`src/rtl/ota_pkg.sv`:
```
// rtl/ota_pkg.sv - shared types and default constants for the OTA sigma-delta back end
package ota_pkg;

  typedef enum logic [1:0] {
    ST_IDLE    = 2'd0,
    ST_SETTLE  = 2'd1,
    ST_CONVERT = 2'd2,
    ST_DONE    = 2'd3
  } ota_state_e;

  localparam int OTA_OSR_LOG2   = 8;
  localparam int OTA_OUT_W      = 8;
  localparam int OTA_SETTLE_CYC = 4;

endpackage

```
`src/rtl/ota_sync2.sv`:
```
// rtl/ota_sync2.sv - generic two-flop synchroniser for OTA-side asynchronous inputs
module ota_sync2 #(
  parameter int WIDTH = 1
) (
  input  logic             clk,
  input  logic             rst_n,
  input  logic [WIDTH-1:0] d_i,
  output logic [WIDTH-1:0] q_o
);

  logic [WIDTH-1:0] meta_q;
  logic [WIDTH-1:0] sync_q;

  // First flop may go metastable; second flop gives it a full cycle to resolve.
  always_ff @(posedge clk or negedge rst_n) begin
    if (!rst_n) begin
      meta_q <= '0;
      sync_q <= '0;
    end else begin
      meta_q <= d_i;
      sync_q <= meta_q;
    end
  end

  assign q_o = sync_q;

endmodule

```
`src/rtl/ota_sd_decimator.sv`:
```
// rtl/ota_sd_decimator.sv - first-order sigma-delta loop closure and ones-count decimator
module ota_sd_decimator
  import ota_pkg::*;
#(
  parameter int OSR_LOG2   = OTA_OSR_LOG2,
  parameter int OUT_W      = OTA_OUT_W,
  parameter int SETTLE_CYC = OTA_SETTLE_CYC
) (
  input  logic             clk,
  input  logic             rst_n,
  input  logic             ena,
  input  logic             cmp_in,
  input  logic             start,
  input  logic             continuous,
  output logic             dac_out,
  output logic [OUT_W-1:0] sample,
  output logic             sample_valid,
  output logic             busy
);

  // Settle counter runs 0..SETTLE_CYC-1; keep at least one bit.
  localparam int SET_W = (SETTLE_CYC > 1) ? $clog2(SETTLE_CYC) : 1;
  localparam logic [SET_W-1:0] SET_LAST = SET_W'(SETTLE_CYC - 1);
  localparam int SHIFT = OSR_LOG2 - OUT_W;

  logic cmp_s;

  ota_state_e            state_q, state_d;
  logic [SET_W-1:0]      settle_q, settle_d;
  logic [OSR_LOG2-1:0]   win_q, win_d;
  logic [OSR_LOG2:0]     acc_q, acc_d;
  logic [OUT_W-1:0]      sample_q, sample_d;
  logic                  valid_q, valid_d;
  logic                  dac_q, dac_d;

  logic [OSR_LOG2:0]     acc_shr;
  logic [OUT_W:0]        code_full;
  logic [OUT_W-1:0]      code;

  ota_sync2 #(.WIDTH(1)) u_cmp_sync (
    .clk  (clk),
    .rst_n(rst_n),
    .d_i  (cmp_in),
    .q_o  (cmp_s)
  );

  // A full window of ones gives 2^OUT_W after scaling, which clips to all ones.
  assign acc_shr   = acc_q >> SHIFT;
  assign code_full = acc_shr[OUT_W:0];
  assign code      = code_full[OUT_W] ? {OUT_W{1'b1}} : code_full[OUT_W-1:0];

  // State, counters, accumulator and registered outputs.
  always_ff @(posedge clk or negedge rst_n) begin
    if (!rst_n) begin
      state_q  <= ST_IDLE;
      settle_q <= '0;
      win_q    <= '0;
      acc_q    <= '0;
      sample_q <= '0;
      valid_q  <= 1'b0;
      dac_q    <= 1'b0;
    end else begin
      state_q  <= state_d;
      settle_q <= settle_d;
      win_q    <= win_d;
      acc_q    <= acc_d;
      sample_q <= sample_d;
      valid_q  <= valid_d;
      dac_q    <= dac_d;
    end
  end

  // Next-state logic; the DAC echoes cmp_s whenever the loop is active.
  always_comb begin
    state_d  = state_q;
    settle_d = settle_q;
    win_d    = win_q;
    acc_d    = acc_q;
    sample_d = sample_q;
    valid_d  = 1'b0;
    dac_d    = 1'b0;
    if (!ena) begin
      state_d  = ST_IDLE;
      settle_d = '0;
      win_d    = '0;
      acc_d    = '0;
    end else begin
      unique case (state_q)
        ST_IDLE: begin
          if (start) begin
            state_d  = ST_SETTLE;
            settle_d = '0;
          end
        end
        ST_SETTLE: begin
          dac_d = cmp_s;
          if (settle_q == SET_LAST) begin
            state_d  = ST_CONVERT;
            settle_d = '0;
            win_d    = '0;
            acc_d    = '0;
          end else begin
            settle_d = settle_q + 1'b1;
          end
        end
        ST_CONVERT: begin
          dac_d = cmp_s;
          win_d = win_q + 1'b1;
          acc_d = acc_q + {{OSR_LOG2{1'b0}}, cmp_s};
          if (win_q == {OSR_LOG2{1'b1}}) begin
            state_d = ST_DONE;
          end
        end
        ST_DONE: begin
          dac_d    = cmp_s;
          sample_d = code;
          valid_d  = 1'b1;
          win_d    = '0;
          acc_d    = '0;
          state_d  = continuous ? ST_CONVERT : ST_IDLE;
        end
        default: begin
          state_d = ST_IDLE;
        end
      endcase
    end
  end

  assign dac_out      = dac_q;
  assign sample       = sample_q;
  assign sample_valid = valid_q;
  assign busy         = (state_q != ST_IDLE);

endmodule

```
`config.mk`:
```
export PLATFORM = asap7
export DESIGN_NAME = ota_sd_decimator
export DESIGN_NICKNAME = d
export VERILOG_FILES = /design/src/rtl/ota_pkg.sv /design/src/rtl/ota_sync2.sv /design/src/rtl/ota_sd_decimator.sv
export SDC_FILE = /design/constraint.sdc
export NUM_CORES = 1
export LEC_CHECK = 0
export BUFFER_PORTS_ARGS = -buffer_cell BUFx2_ASAP7_75t_R
export CAP_MARGIN = 10
export CORE_UTILIZATION = 61
export CORNER = TC
export CTS_BUF_LIST = BUFx8_ASAP7_75t_R
export CTS_CLUSTER_SIZE = 25
export DETAILED_ROUTE_END_ITERATION = 12
export GPL_TIMING_DRIVEN = 1
export PLACE_DENSITY_LB_ADDON = 0.05
export SLEW_MARGIN = 20
export SYNTH_ARGS = -nofsm -noshare
export SYNTH_HDL_FRONTEND = slang
export SYNTH_SLANG_ARGS = --single-unit
```
`constraint.sdc`:
```
# times in ps, capacitances in fF
create_clock -name clk -period 600 [get_ports clk]
set_input_delay 120 -clock clk [delete_from_list [all_inputs] [get_ports clk]]
set_output_delay 120 -clock clk [all_outputs]
set_load 1 [all_outputs]
```
# After elaboration in Yosys (flattened, before gate mapping)
# Index checks and enable logic that the tools add are counted.
totals:
  out_inout_bits: 11
  regBits: 33
classes:
  n_reduce_logical: 7
  n_eq_ne: 10
  mux: 21
  add_sub_neg: 3
ops:
  columns: ["cell", "count"]
  rows:
  - ["9-bit case mux with 3 select lines", 1]
  - ["8-bit 2-to-1 mux", 3]
  - ["8-bit case mux with 3 select lines", 1]
  - ["9-bit 2-to-1 mux", 2]
  - ["2-bit 2-to-1 mux", 8]
  - ["9-bit by 1-bit adder with 9-bit output", 1]
  - ["3-bit inequality test, second input constant", 3]
  - ["8-bit by 1-bit adder with 8-bit output, second input constant", 1]
  - ["8-bit == test, second input constant", 1]
  - ["2-bit case mux with 4 select lines", 1]
  - ["2-bit == test, second input constant", 3]
  - ["2-bit AND reduction", 3]
  - ["1-bit 2-to-1 mux", 4]
  - ["4-bit by 1-bit inequality test with 1-bit output, second input constant", 1]
  - ["2-bit case mux with 2 select lines", 1]
  - ["3-bit by 1-bit inequality test with 1-bit output, second input constant", 1]
  - ["3-bit AND reduction", 1]
  - ["3-bit OR reduction", 1]
  - ["2-bit by 1-bit adder with 2-bit output, second input constant", 1]
  - ["2-bit by 1-bit == test with 1-bit output, second input constant", 1]
  - ["2-bit zero test", 1]
  - ["2-bit nonzero test", 1]

# Longest topological paths before layout
# Gate-level depths: netlist of the first run.
logic_depth:
  word_depth: 4
  mapped_depth: 7

# By module
# A second synthesis of the first run with hierarchy kept.
hier_totals:
  hier_cells: 156
  hier_area_um2: 23.867
by_module_without_submodules:
  columns: ["mod", "seq_area_each_um2", "instances", "cells_per_inst", "area_per_inst_um2"]
  rows:
  - ["ota_sd_decimator", 11.751, 1, 151, 22.920]
  - ["ota_sync2", 0.758, 1, 5, 0.948]

# Least setup slack after synthesis of the first run
# No wires, ideal clock.
synth_path:
  path_kind: "input to register"
  from: "in ena"
  to: "reg acc_q[0]"
  arrival_time_ps: 241.8
  path_slack_ps: 339.5
  setup_time_ps: 18.8
  stages: 5
  path_buffers: 1
  path_cell_list: "AND2x6 > AO21x1 > BUFx3 > XOR2x2 > AND2x2"
synth_via:
  elab_chain_len: 2
synth_rtl:
  columns: ["element", "line_no", "rtl"]
  rows:
  - ["from (decl)", "ota_sd_decimator.sv:11", "input logic ena,"]
  - ["4-bit by 1-bit inequality test with 1-bit output (no line) or 3-bit inequality test (tied branches)", null, null]
  - ["2-bit AND reduction (no line)", null, null]
  - ["to (signal assigned)", "ota_sd_decimator.sv:58", "acc_q <= '0;"]
  - ["to (signal assigned)", "ota_sd_decimator.sv:66", "acc_q <= acc_d;"]
  - ["to (decl)", "ota_sd_decimator.sv:31", "logic [OSR_LOG2:0] acc_q, acc_d;"]
# Several ways; a longest one is shown, not always the timed one.
# A chain may end at the register's enable or synchronous reset.

# Final worst setup path of the first run
layout_path:
  from: "reg state_q[1]"
  to: "out busy"
layout_via:
  elab_chain_len: 1
layout_rtl:
  columns: ["element", "line_no", "rtl"]
  rows:
  - ["from (decl)", "ota_sd_decimator.sv:28", "ota_state_e state_q, state_d;"]
  - ["from (signal assigned)", "ota_sd_decimator.sv:63", "state_q <= state_d;"]
  - ["2-bit nonzero test", "ota_sd_decimator.sv:132", "assign busy = (state_q != ST_IDLE);"]
  - ["to (decl)", "ota_sd_decimator.sv:18", "output logic busy"]
# Every way passes these cells.

==> run metrics, run 1 <==
status=finished clean; Ports=17; max cap viols=0; CP Max Fanout=8; RSZ-0062 raised after global routing=no; WHS=47.55 ps; die area=67.83 µm²; WP data arrival=198 ps; CP max stage delay=89 ps; I/O Buffers=16; actual transition at the worst max-transition pin=136.9 ps; drt initial violations=24; Layout Cell Area excl Fill=27.73 µm²; # rows=22; min cycle time layout=317.8 ps; vias in the first global route=1497; Root Buffer=BUFx8; FF+latch count, synth=33; core area=36.89 µm²; Synth Instances=154; worst hold-check path type=flop to flop; CTS clk-pin slew, worst paths=14 ps; routed via count=1508; Max Transition Viols Final=0; Post-CTS Hold Buffers=0; delay-heaviest family, CP=flip-flops; DRC violations left=0; post-synthesis adder-cell area fraction=0%; multi-input combinational cell area=9.448 µm²; CTS H-tree depth=2; Die Span X=8.236 µm; Max clock buf depth=2; Resized cells post-CTS=0; vias per cell=6.130; Hold Vio Cnt, Final=0; Tcrit/Tclk final=52.97%; CTS tree=done; CP Buf/Inv Count=1; complex-gate fraction of the synthesized area=17.70%; global-route wire length before repair=628 µm; CP Launch Type=flop; CP endpoint kind=output port; Cell Chain, Critical Path=NAND2x1 -> BUFx2; final RePlAce weighted congestion=0.5595; Slew HR=57.23%; count of cell types in the netlist=24; DP Wirelength=278.3 µm; simple logic cell fraction of the synthesized area=20.10%; worst skew pair latency=47 ps; maximum vdd drop=1.487 mV; ratio of cells with drive above 1 in the final layout=21.78%; PwrDens=4661 nW/µm²; xor/xnor share of the synthesized area=2.028%; syn avg cell area=0.1540 µm²; synth warn=1; maximum clock rate=3146 MHz; synth-to-layout area growth=16.90%; DR pass1 iterations=3; Starting Density=64.31%; GRT Util Overall=7.222%; Setup CP Type=flop to output port; Reg area=12.51 µm²; Worst Skew=2.132 ps; # clock sinks=33; Critical Path RT=480 ps; setup_tns=0 ps; Post-CTS Setup Repair Bufs=0; Layout Nets=207; pin count of the biggest net entering global routing=34; register area share after synthesis=52.74%; largest family of logic cells by synthesized area=simple AND/OR/NAND/NOR gates; n_diodes=0; WL/cell=1.488 µm; DIE HEIGHT=8.236 µm; Inserted Clock Buffers=5; drt total wl=366 µm; slowest stage cell, crit path=DFFASRHQNx1; Syn Std Cell Area=23.72 µm²; Overflow after GRT=0; Fillers=185; # setup viols final=0; Lkg Pwr=19.34 nW; antenna viol nets, final=0; dpl cell area=26.70 µm²
[per-stage QoR]
stage / util (%) / setup WS, ps / total power [W] / cells
6_report: 75.18 / 282.2 / 0.0001293 / 246
5_1_grt: 75.18 / 275.6 / 0.0001336 / 246
4_1_cts: 75.18 / 282.1 / 0.0001298 / 246
3_5_place_dp: 72.37 / 275.2 / 0.00007892 / 238
3_3_place_gp: 72.37 / 281.2 / 0.00007818 / 238
2_1_floorplan: - / 339.5 / 0.00007315 / 186
[path summary, 6_finish.rpt]
check / start / to / slack, ps / depth (start not counted)
setup / recovery: state_q[1] / busy / 282 / 2
hold / removal: u_cmp_sync.meta_q / u_cmp_sync.q_o / 48 / 1
setup reg to reg: state_q[0] / acc_q[0] / 316 / 4
hold reg to reg: u_cmp_sync.meta_q / u_cmp_sync.q_o / 48 / 1
max in group asynchronous: rst_n / win_q[5] / 475 / 1
min in group asynchronous: rst_n / sample[0] / 97 / 1
[registers in the layout (all words and copies together) (netlist names)]
| name | flops |
|---|---|
| state_q | 2 |
| win_q | 8 |
| u_cmp_sync.meta_q | 1 |
| settle_q | 2 |
| u_cmp_sync.q_o | 1 |
| acc_q | 9 |
| sample_valid | 1 |
| sample | 8 |
| dac_out | 1 |
[area by class of cell]
| cell class | instances | share of cell area, % |
|---|---|---|
| tap | 44 | 4.627 |
| clock buffer | 5 | 3.155 |
| inverter | 19 | 3.049 |
| tie | 33 | 5.205 |
| clock inverter | 3 | 0.5783 |
| multi-input combinational | 93 | 34.07 |
| timing repair buffer | 16 | 4.206 |
| sequential | 33 | 45.11 |
[report_power, final]
group | switching (W) | internal, W
registers | 0.00000590 | 0.0000513
logic | 0.0000111 | 0.00000959
clock network | 0.0000219 | 0.0000294
[Yosys cell counts]
| cell | number | area share (%) |
|---|---|---|
| OR3x1 | 9 | 3.3 |
| BUFx2 | 2 | 0.61 |
| BUFx3 | 2 | 0.74 |
| BUFx6f | 3 | 1.8 |
| OA211x2 | 5 | 2.5 |
| OAI21x1 | 12 | 5.9 |
| TIEHIx1 | 1 | 0.18 |
| AND2x6 | 1 | 0.74 |
| AOI22x1 | 1 | 0.61 |
| XOR2x2 | 3 | 2.0 |
| OR2x2 | 5 | 1.8 |
| AND2x2 | 5 | 1.8 |
| AND3x2 | 1 | 0.43 |
| BUFx4f | 1 | 0.49 |
| AOI21x1 | 10 | 4.9 |
| OR5x1 | 2 | 0.98 |
| INVx1 | 18 | 3.3 |
| AND3x1 | 18 | 6.6 |
| DFFASRHQNx1 | 33 | 53 |
| INVx2 | 1 | 0.25 |
| AO21x1 | 9 | 3.3 |
| AO32x1 | 1 | 0.49 |
| NAND2x1 | 7 | 2.6 |
| OR4x1 | 4 | 1.7 |
[kinds of logic (layout without fill, tap and decap cells)]
| group | Yosys count | count (layout) |
|---|---|---|
| other | 1 | 33 |
| AND/OR/NAND/NOR | 52 | 52 |
| AO/OA/AOI/OAI | 38 | 38 |
| XOR/XNOR | 3 | 3 |
| buffers and inverters | 27 | 43 |
| flip-flops | 33 | 33 |
[placed cells by master (no fill, tap or decap), drive strengths merged]
cell	n
AND2	6
AO32	1
AO21	9
NAND2	7
OR5	2
AOI21	10
AND3	19
OA211	5
BUF	21
OR4	4
AOI22	1
DFFASRHQN	33
OAI21	12
XOR2	3
INV	22
TIEHI	33
OR3	9
OR2	5
[metal layers]
layer / vias up / wire length, µm / track usage (%)
M7: - / 0 / 0
M6: 0 / 0 / 0
M5: 0 / 10 / 2.835
M4: 13 / 27 / 2.088
M3: 69 / 199 / 15.63
M2: 844 / 129 / 14.69
M1: 582 / - / -
Power figures use the tool's default switching activity.
==> inputs of run 2 (changes only) <==
- CORE_UTILIZATION: 61 -> 55
- clock period: 600 -> 280 ps (I/O delays scaled with it)
==> run metrics, run 2 (same netlist as run 1, synthesis figures left out) <==
DIE HEIGHT=8.567 µm (+4.0%); CTS tree=done; DP Wirelength=279.1 µm (+0.29%); drt initial violations=39 (+63%); min cycle time layout=254.9 ps; CP Launch Type=flop; drt total wl=369 µm (+0.82%); Ports=17 (unchanged); Critical Path RT=309 ps (-171 ps); I/O Buffers=16 (unchanged); WL/cell=1.447 µm (-2.7%); actual transition at the worst max-transition pin=140.3 ps (+3.467 ps); setup_tns=0 ps (unchanged); Layout Nets=212 (+2.4%); CTS H-tree depth=2 (unchanged); vias in the first global route=1503 (+0.40%); pre-CTS worst setup slack=28.47 ps (-246.8 ps); maximum clock rate=3922 MHz; Resized cells post-CTS=0 (unchanged); Inserted Clock Buffers=5 (unchanged); n_diodes=0 (unchanged); DRC violations left=0 (unchanged); synth-to-layout area growth=19.24%; Starting Density=56.03% (-8.3 points); final RePlAce weighted congestion=0.5081 (-9.2%); Worst Skew=1.987 ps (-0.1456 ps); Setup CP Type=flop to flop; ratio of cells with drive above 1 in the final layout=23.67% (+1.9 points); RSZ-0062 raised after global routing=no; antenna viol nets, final=0 (unchanged); # setup viols final=0 (unchanged); highest-count cells in the layout ignoring fill and taps=33 x DFFASRHQNx1, 33 x TIEHIx1, 19 x INVx1; Max clock buf depth=2 (unchanged); fin worst setup slack=25.05 ps (-257.1 ps); # clock sinks=33 (unchanged); core area=42.34 µm² (+15%); vias per cell=6.016 (-1.9%); Lkg Pwr=20.21 nW (+4.5%); status=finished clean; Fillers=234 (+26%); Overflow after GRT=0 (unchanged); Post-CTS Setup Repair Bufs=0 (unchanged); # rows=24 (+9.1%); DR pass1 iterations=2 (-1); Die Span X=8.567 µm (+4.0%); max reg flops=9 (unchanged); R2R setup slack=25 ps (-291 ps); Hold Vio Cnt, Final=0 (unchanged); global-route wire length before repair=658 µm (+4.8%); WP data arrival=284 ps (+87 ps); Post-CTS Hold Buffers=0 (unchanged); pin count of the biggest net entering global routing=34 (unchanged); CP Max Fanout=8 (unchanged); die area=73.39 µm² (+8.2%); Tcrit/Tclk final=91.05%; worst skew pair latency=46 ps (about the same); CP endpoint kind=flop; maximum vdd drop=3.033 mV (+100%); PwrDens=9875 nW/µm² (+110%); CTS clk-pin slew, worst paths=13 ps (about the same); max cap viols=0 (unchanged); largest register by flop count=acc_q; GRT Util Overall=6.858% (-0.36 points); routed via count=1534 (+1.7%); Max Transition Viols Final=0 (unchanged); Slew HR=56.15% (-1.1 points); worst hold-check path type=input pin to flop; Root Buffer=BUFx8
-- run 2: stage by stage --
step                hold slack, ps  total power [W]  cell area [µm²]  utilization, %  std cells
finish                       11.40        0.0002793            28.29           66.80        255
floorplan                    34.84        0.0001567            25.12               -        186
global route                 9.304        0.0002895            28.29           66.80        255
detailed placement           47.45        0.0001715            27.25           64.36        247
CTS                          11.09        0.0002805            28.29           66.80        255
global placement             47.22        0.0001702            27.25           64.36        247
-- run 2: worst paths after layout --
check	cells after the start	startpoint	to
max	4	settle_q[1]	acc_q[0]
min	1	cmp_in	u_cmp_sync.meta_q
max reg2reg	4	settle_q[1]	acc_q[0]
min reg2reg	1	u_cmp_sync.meta_q	u_cmp_sync.q_o
max in group asynchronous	1	rst_n	win_q[1]
min in group asynchronous	1	rst_n	sample[0]
-- run 2: cell type report --
| type | count | area [µm²] | share of cell area (%) |
|---|---|---|---|
| flip-flops and latches | 33 | 12.51 | 44.23 |
| multi-input cells | 93 | 9.448 | 33.40 |
| repair buffers | 21 | 1.604 | 5.670 |
| tie cells | 33 | 1.443 | 5.103 |
| well taps | 48 | 1.400 | 4.948 |
| clock buffers | 5 | 0.8748 | 3.093 |
| inverters | 19 | 0.8456 | 2.990 |
| clock inverters | 3 | 0.1604 | 0.5670 |
-- run 2: power by group --
group	internal, W	switching, W
sequential	0.000110	0.00000900
combinational	0.0000227	0.0000273
clock	0.0000630	0.0000473
-- run 2: critical path: stages (launching register included) --
cell and delay, ps:
DFFASRHQNx1 64, OR3x1 55, AO21x1 54, XOR2x2 45, AND2x2 19
-- run 2: metal layers --
metal / vias to the layer above / wire [µm] / track usage, %
M7: - / 0 / 0
M6: 0 / 0 / 0
M5: 0 / 10 / 2.931
M4: 11 / 20 / 1.591
M3: 69 / 209 / 14.81
M2: 862 / 129 / 13.95
M1: 592 / - / -
==> inputs of run 3 (changes only) <==
- SYNTH_HIERARCHICAL: default -> 1
- SYNTH_MINIMUM_KEEP_SIZE: default -> 0
==> run metrics, run 3 <==
Cell Chain, Critical Path=OR4x1 -> OR5x1 -> OA211x2 -> AO21x2; largest register by flop count=acc_q; core area=42.34 µm² (unchanged); CP Max Fanout=5 (-3); FF+latch count, synth=33 (unchanged); Lkg Pwr=21.10 nW (+4.4%); Starting Density=56.37% (+0.34 points); Max clock buf depth=2 (unchanged); Slew HR=55.39% (-0.76 points); DP Wirelength=285.9 µm (+2.4%); CTS H-tree depth=2 (unchanged); Worst Skew=2.321 ps (+0.3338 ps); highest-count cells in the layout ignoring fill and taps=33 x DFFASRHQNx1, 33 x TIEHIx1, 19 x INVx1; R2R setup slack=24 ps (about the same); routed via count=1568 (+2.2%); actual transition at the worst max-transition pin=142.8 ps (+2.429 ps); Synth Instances=156 (+1.3%); Root Buffer=BUFx8; Inserted Clock Buffers=5 (unchanged); # rows=24 (unchanged); CTS clk-pin slew, worst paths=14 ps (about the same); DR pass1 iterations=2 (unchanged); register area share after synthesis=52.41% (-0.32 points); PwrDens=9901 nW/µm² (+0.26%); CP max stage delay=69 ps (+5 ps); drt total wl=384 µm (+4.1%); CP endpoint kind=flop; wire length on M4=30 µm (+50%); vias in the first global route=1503 (unchanged); Resized cells post-CTS=0 (unchanged); DRT M2 WL=127 µm (-1.6%); pin count of the biggest net entering global routing=34 (unchanged); setup_tns=0 ps (unchanged); CP Launch Type=flop; worst skew pair latency=47 ps (about the same); Post-CTS Hold Buffers=0 (unchanged); Hold Vio Cnt, Final=0 (unchanged); max reg flops=9 (unchanged); synth-to-layout area growth=20.53%; WP data arrival=298 ps (+13 ps); final RePlAce weighted congestion=0.5143 (+1.2%); # clock sinks=33 (unchanged); vias per cell=6.008 (-0.13%); I/O Buffers=16 (unchanged); synth cell count leaders=33 x DFFASRHQNx1, 18 x INVx1, 16 x AND3x1; antenna viol nets, final=0 (unchanged); Core Util, Final=67.94% (+1.1 points); max cap viols=0 (unchanged); Die Span X=8.587 µm (+0.23%); global-route wire length before repair=661 µm (+0.46%); slowest stage cell, crit path=DFFASRHQNx1; pre-CTS worst setup slack=25.14 ps (-3.328 ps); Ports=17 (unchanged); die area=73.74 µm² (+0.47%); min cycle time layout=256.2 ps (+1.291 ps); maximum vdd drop=2.905 mV (-4.2%); # setup viols final=0 (unchanged); Overflow after GRT=0 (unchanged); n_diodes=0 (unchanged); GRT Util Overall=6.910% (+0.053 points); ratio of cells with drive above 1 in the final layout=28.17% (+4.5 points); worst hold-check path type=input pin to flop; Setup CP Type=flop to flop; WL/cell=1.471 µm (+1.7%); WHS=11.29 ps (-0.1105 ps); Tcrit/Tclk final=91.51% (+0.46 points); RSZ-0062 raised after global routing=no; CTS tree=done; Max Transition Viols Final=0 (unchanged); DRC violations left=0 (unchanged); Synth area leader=DFFASRHQNx1; Synth area leaders=DFFASRHQNx1 52%, AND3x1 5.9%, OAI21x1 5.9%, AOI21x1 4.9%, OA211x2 3.4%; drt initial violations=18 (-54%); synth warn=33 (+32); Post-CTS Setup Repair Bufs=0 (unchanged); Syn Std Cell Area=23.87 µm² (+0.61%); Critical Path RT=321 ps (+12 ps); count of cell types in the netlist=26 (+8.3%); Layout Nets=218 (+2.8%); DIE HEIGHT=8.587 µm (+0.23%); Top FF cell, synth=DFFASRHQNx1; most frequent cell after synthesis=DFFASRHQNx1; syn avg cell area=0.1530 µm² (-0.68%); maximum clock rate=3903 MHz (-0.50%); status=finished clean; WL M3=214 µm (+2.4%); fin worst setup slack=23.76 ps (-1.291 ps); fraction of registers with async set/reset=100.0% (unchanged); Yosys top cell area share=52.41% (-0.32 points)
run 3: worst paths after layout:
check,from,end,cells past startpoint
max in group asynchronous,rst_n,win_q[4],1
min in group asynchronous,rst_n,sample[7],1
worst min-delay path,cmp_in,u_cmp_sync/meta_q,1
worst max register to register,acc_q[3],acc_q[8],4
worst max-delay path,acc_q[3],acc_q[8],4
worst min register to register,u_cmp_sync/meta_q,u_cmp_sync/q_o,1
run 3: metal layers:
metal	vias up	share of wire [%]	global-route usage, %
M5	0	2.9	2.471
M1	604	-	-
M6	0	0	0
M2	874	33	13.13
M4	10	7.8	2.468
M3	80	56	15.32
M7	-	0	0
run 3: cells by family after synthesis:
| family | share of synthesized area [%] |
|---|---|
| compound gates | 18.63 |
| xor+xnor | 2.016 |
| buf+inv | 7.697 |
| flops | 52.41 |
| other cells | 0.3665 |
| simple gates | 18.88 |
run 3: worst max-delay path, delay by kind of cell (launching register included):
family,cells,cell delay (ps)
AOI/OAI and AO/OA,2,63
DFF,1,69
and+or+nand+nor,2,119
run 3: per-stage QoR:
stage,cell area (µm²),std cells,power (W)
finish,28.77,261,0.0002848
global route,28.77,261,0.0002952
CTS,28.77,261,0.0002868
detailed placement,27.73,253,0.0001762
global placement,27.73,253,0.0001748
floorplan,25.22,187,0.0001591
run 3: report_power, final:
part / internal [W] / switching, W
Combinational: 0.0000258 / 0.0000310
Clock: 0.0000630 / 0.0000476
Sequential: 0.000110 / 0.00000735
Total: 0.000199 / 0.0000860
run 3: final cells by class:
| type | count | area [µm²] |
|---|---|---|
| Clock buffer | 5 | 0.8748 |
| Timing Repair Buffer | 25 | 1.954 |
| Tie cell | 33 | 1.443 |
| Multi-Input combinational cell | 93 | 9.433 |
| Fill cell | 236 | 13.57 |
| Clock inverter | 3 | 0.1604 |
| Tap cell | 48 | 1.400 |
| Sequential cell | 33 | 12.51 |
| Inverter | 21 | 0.9914 |
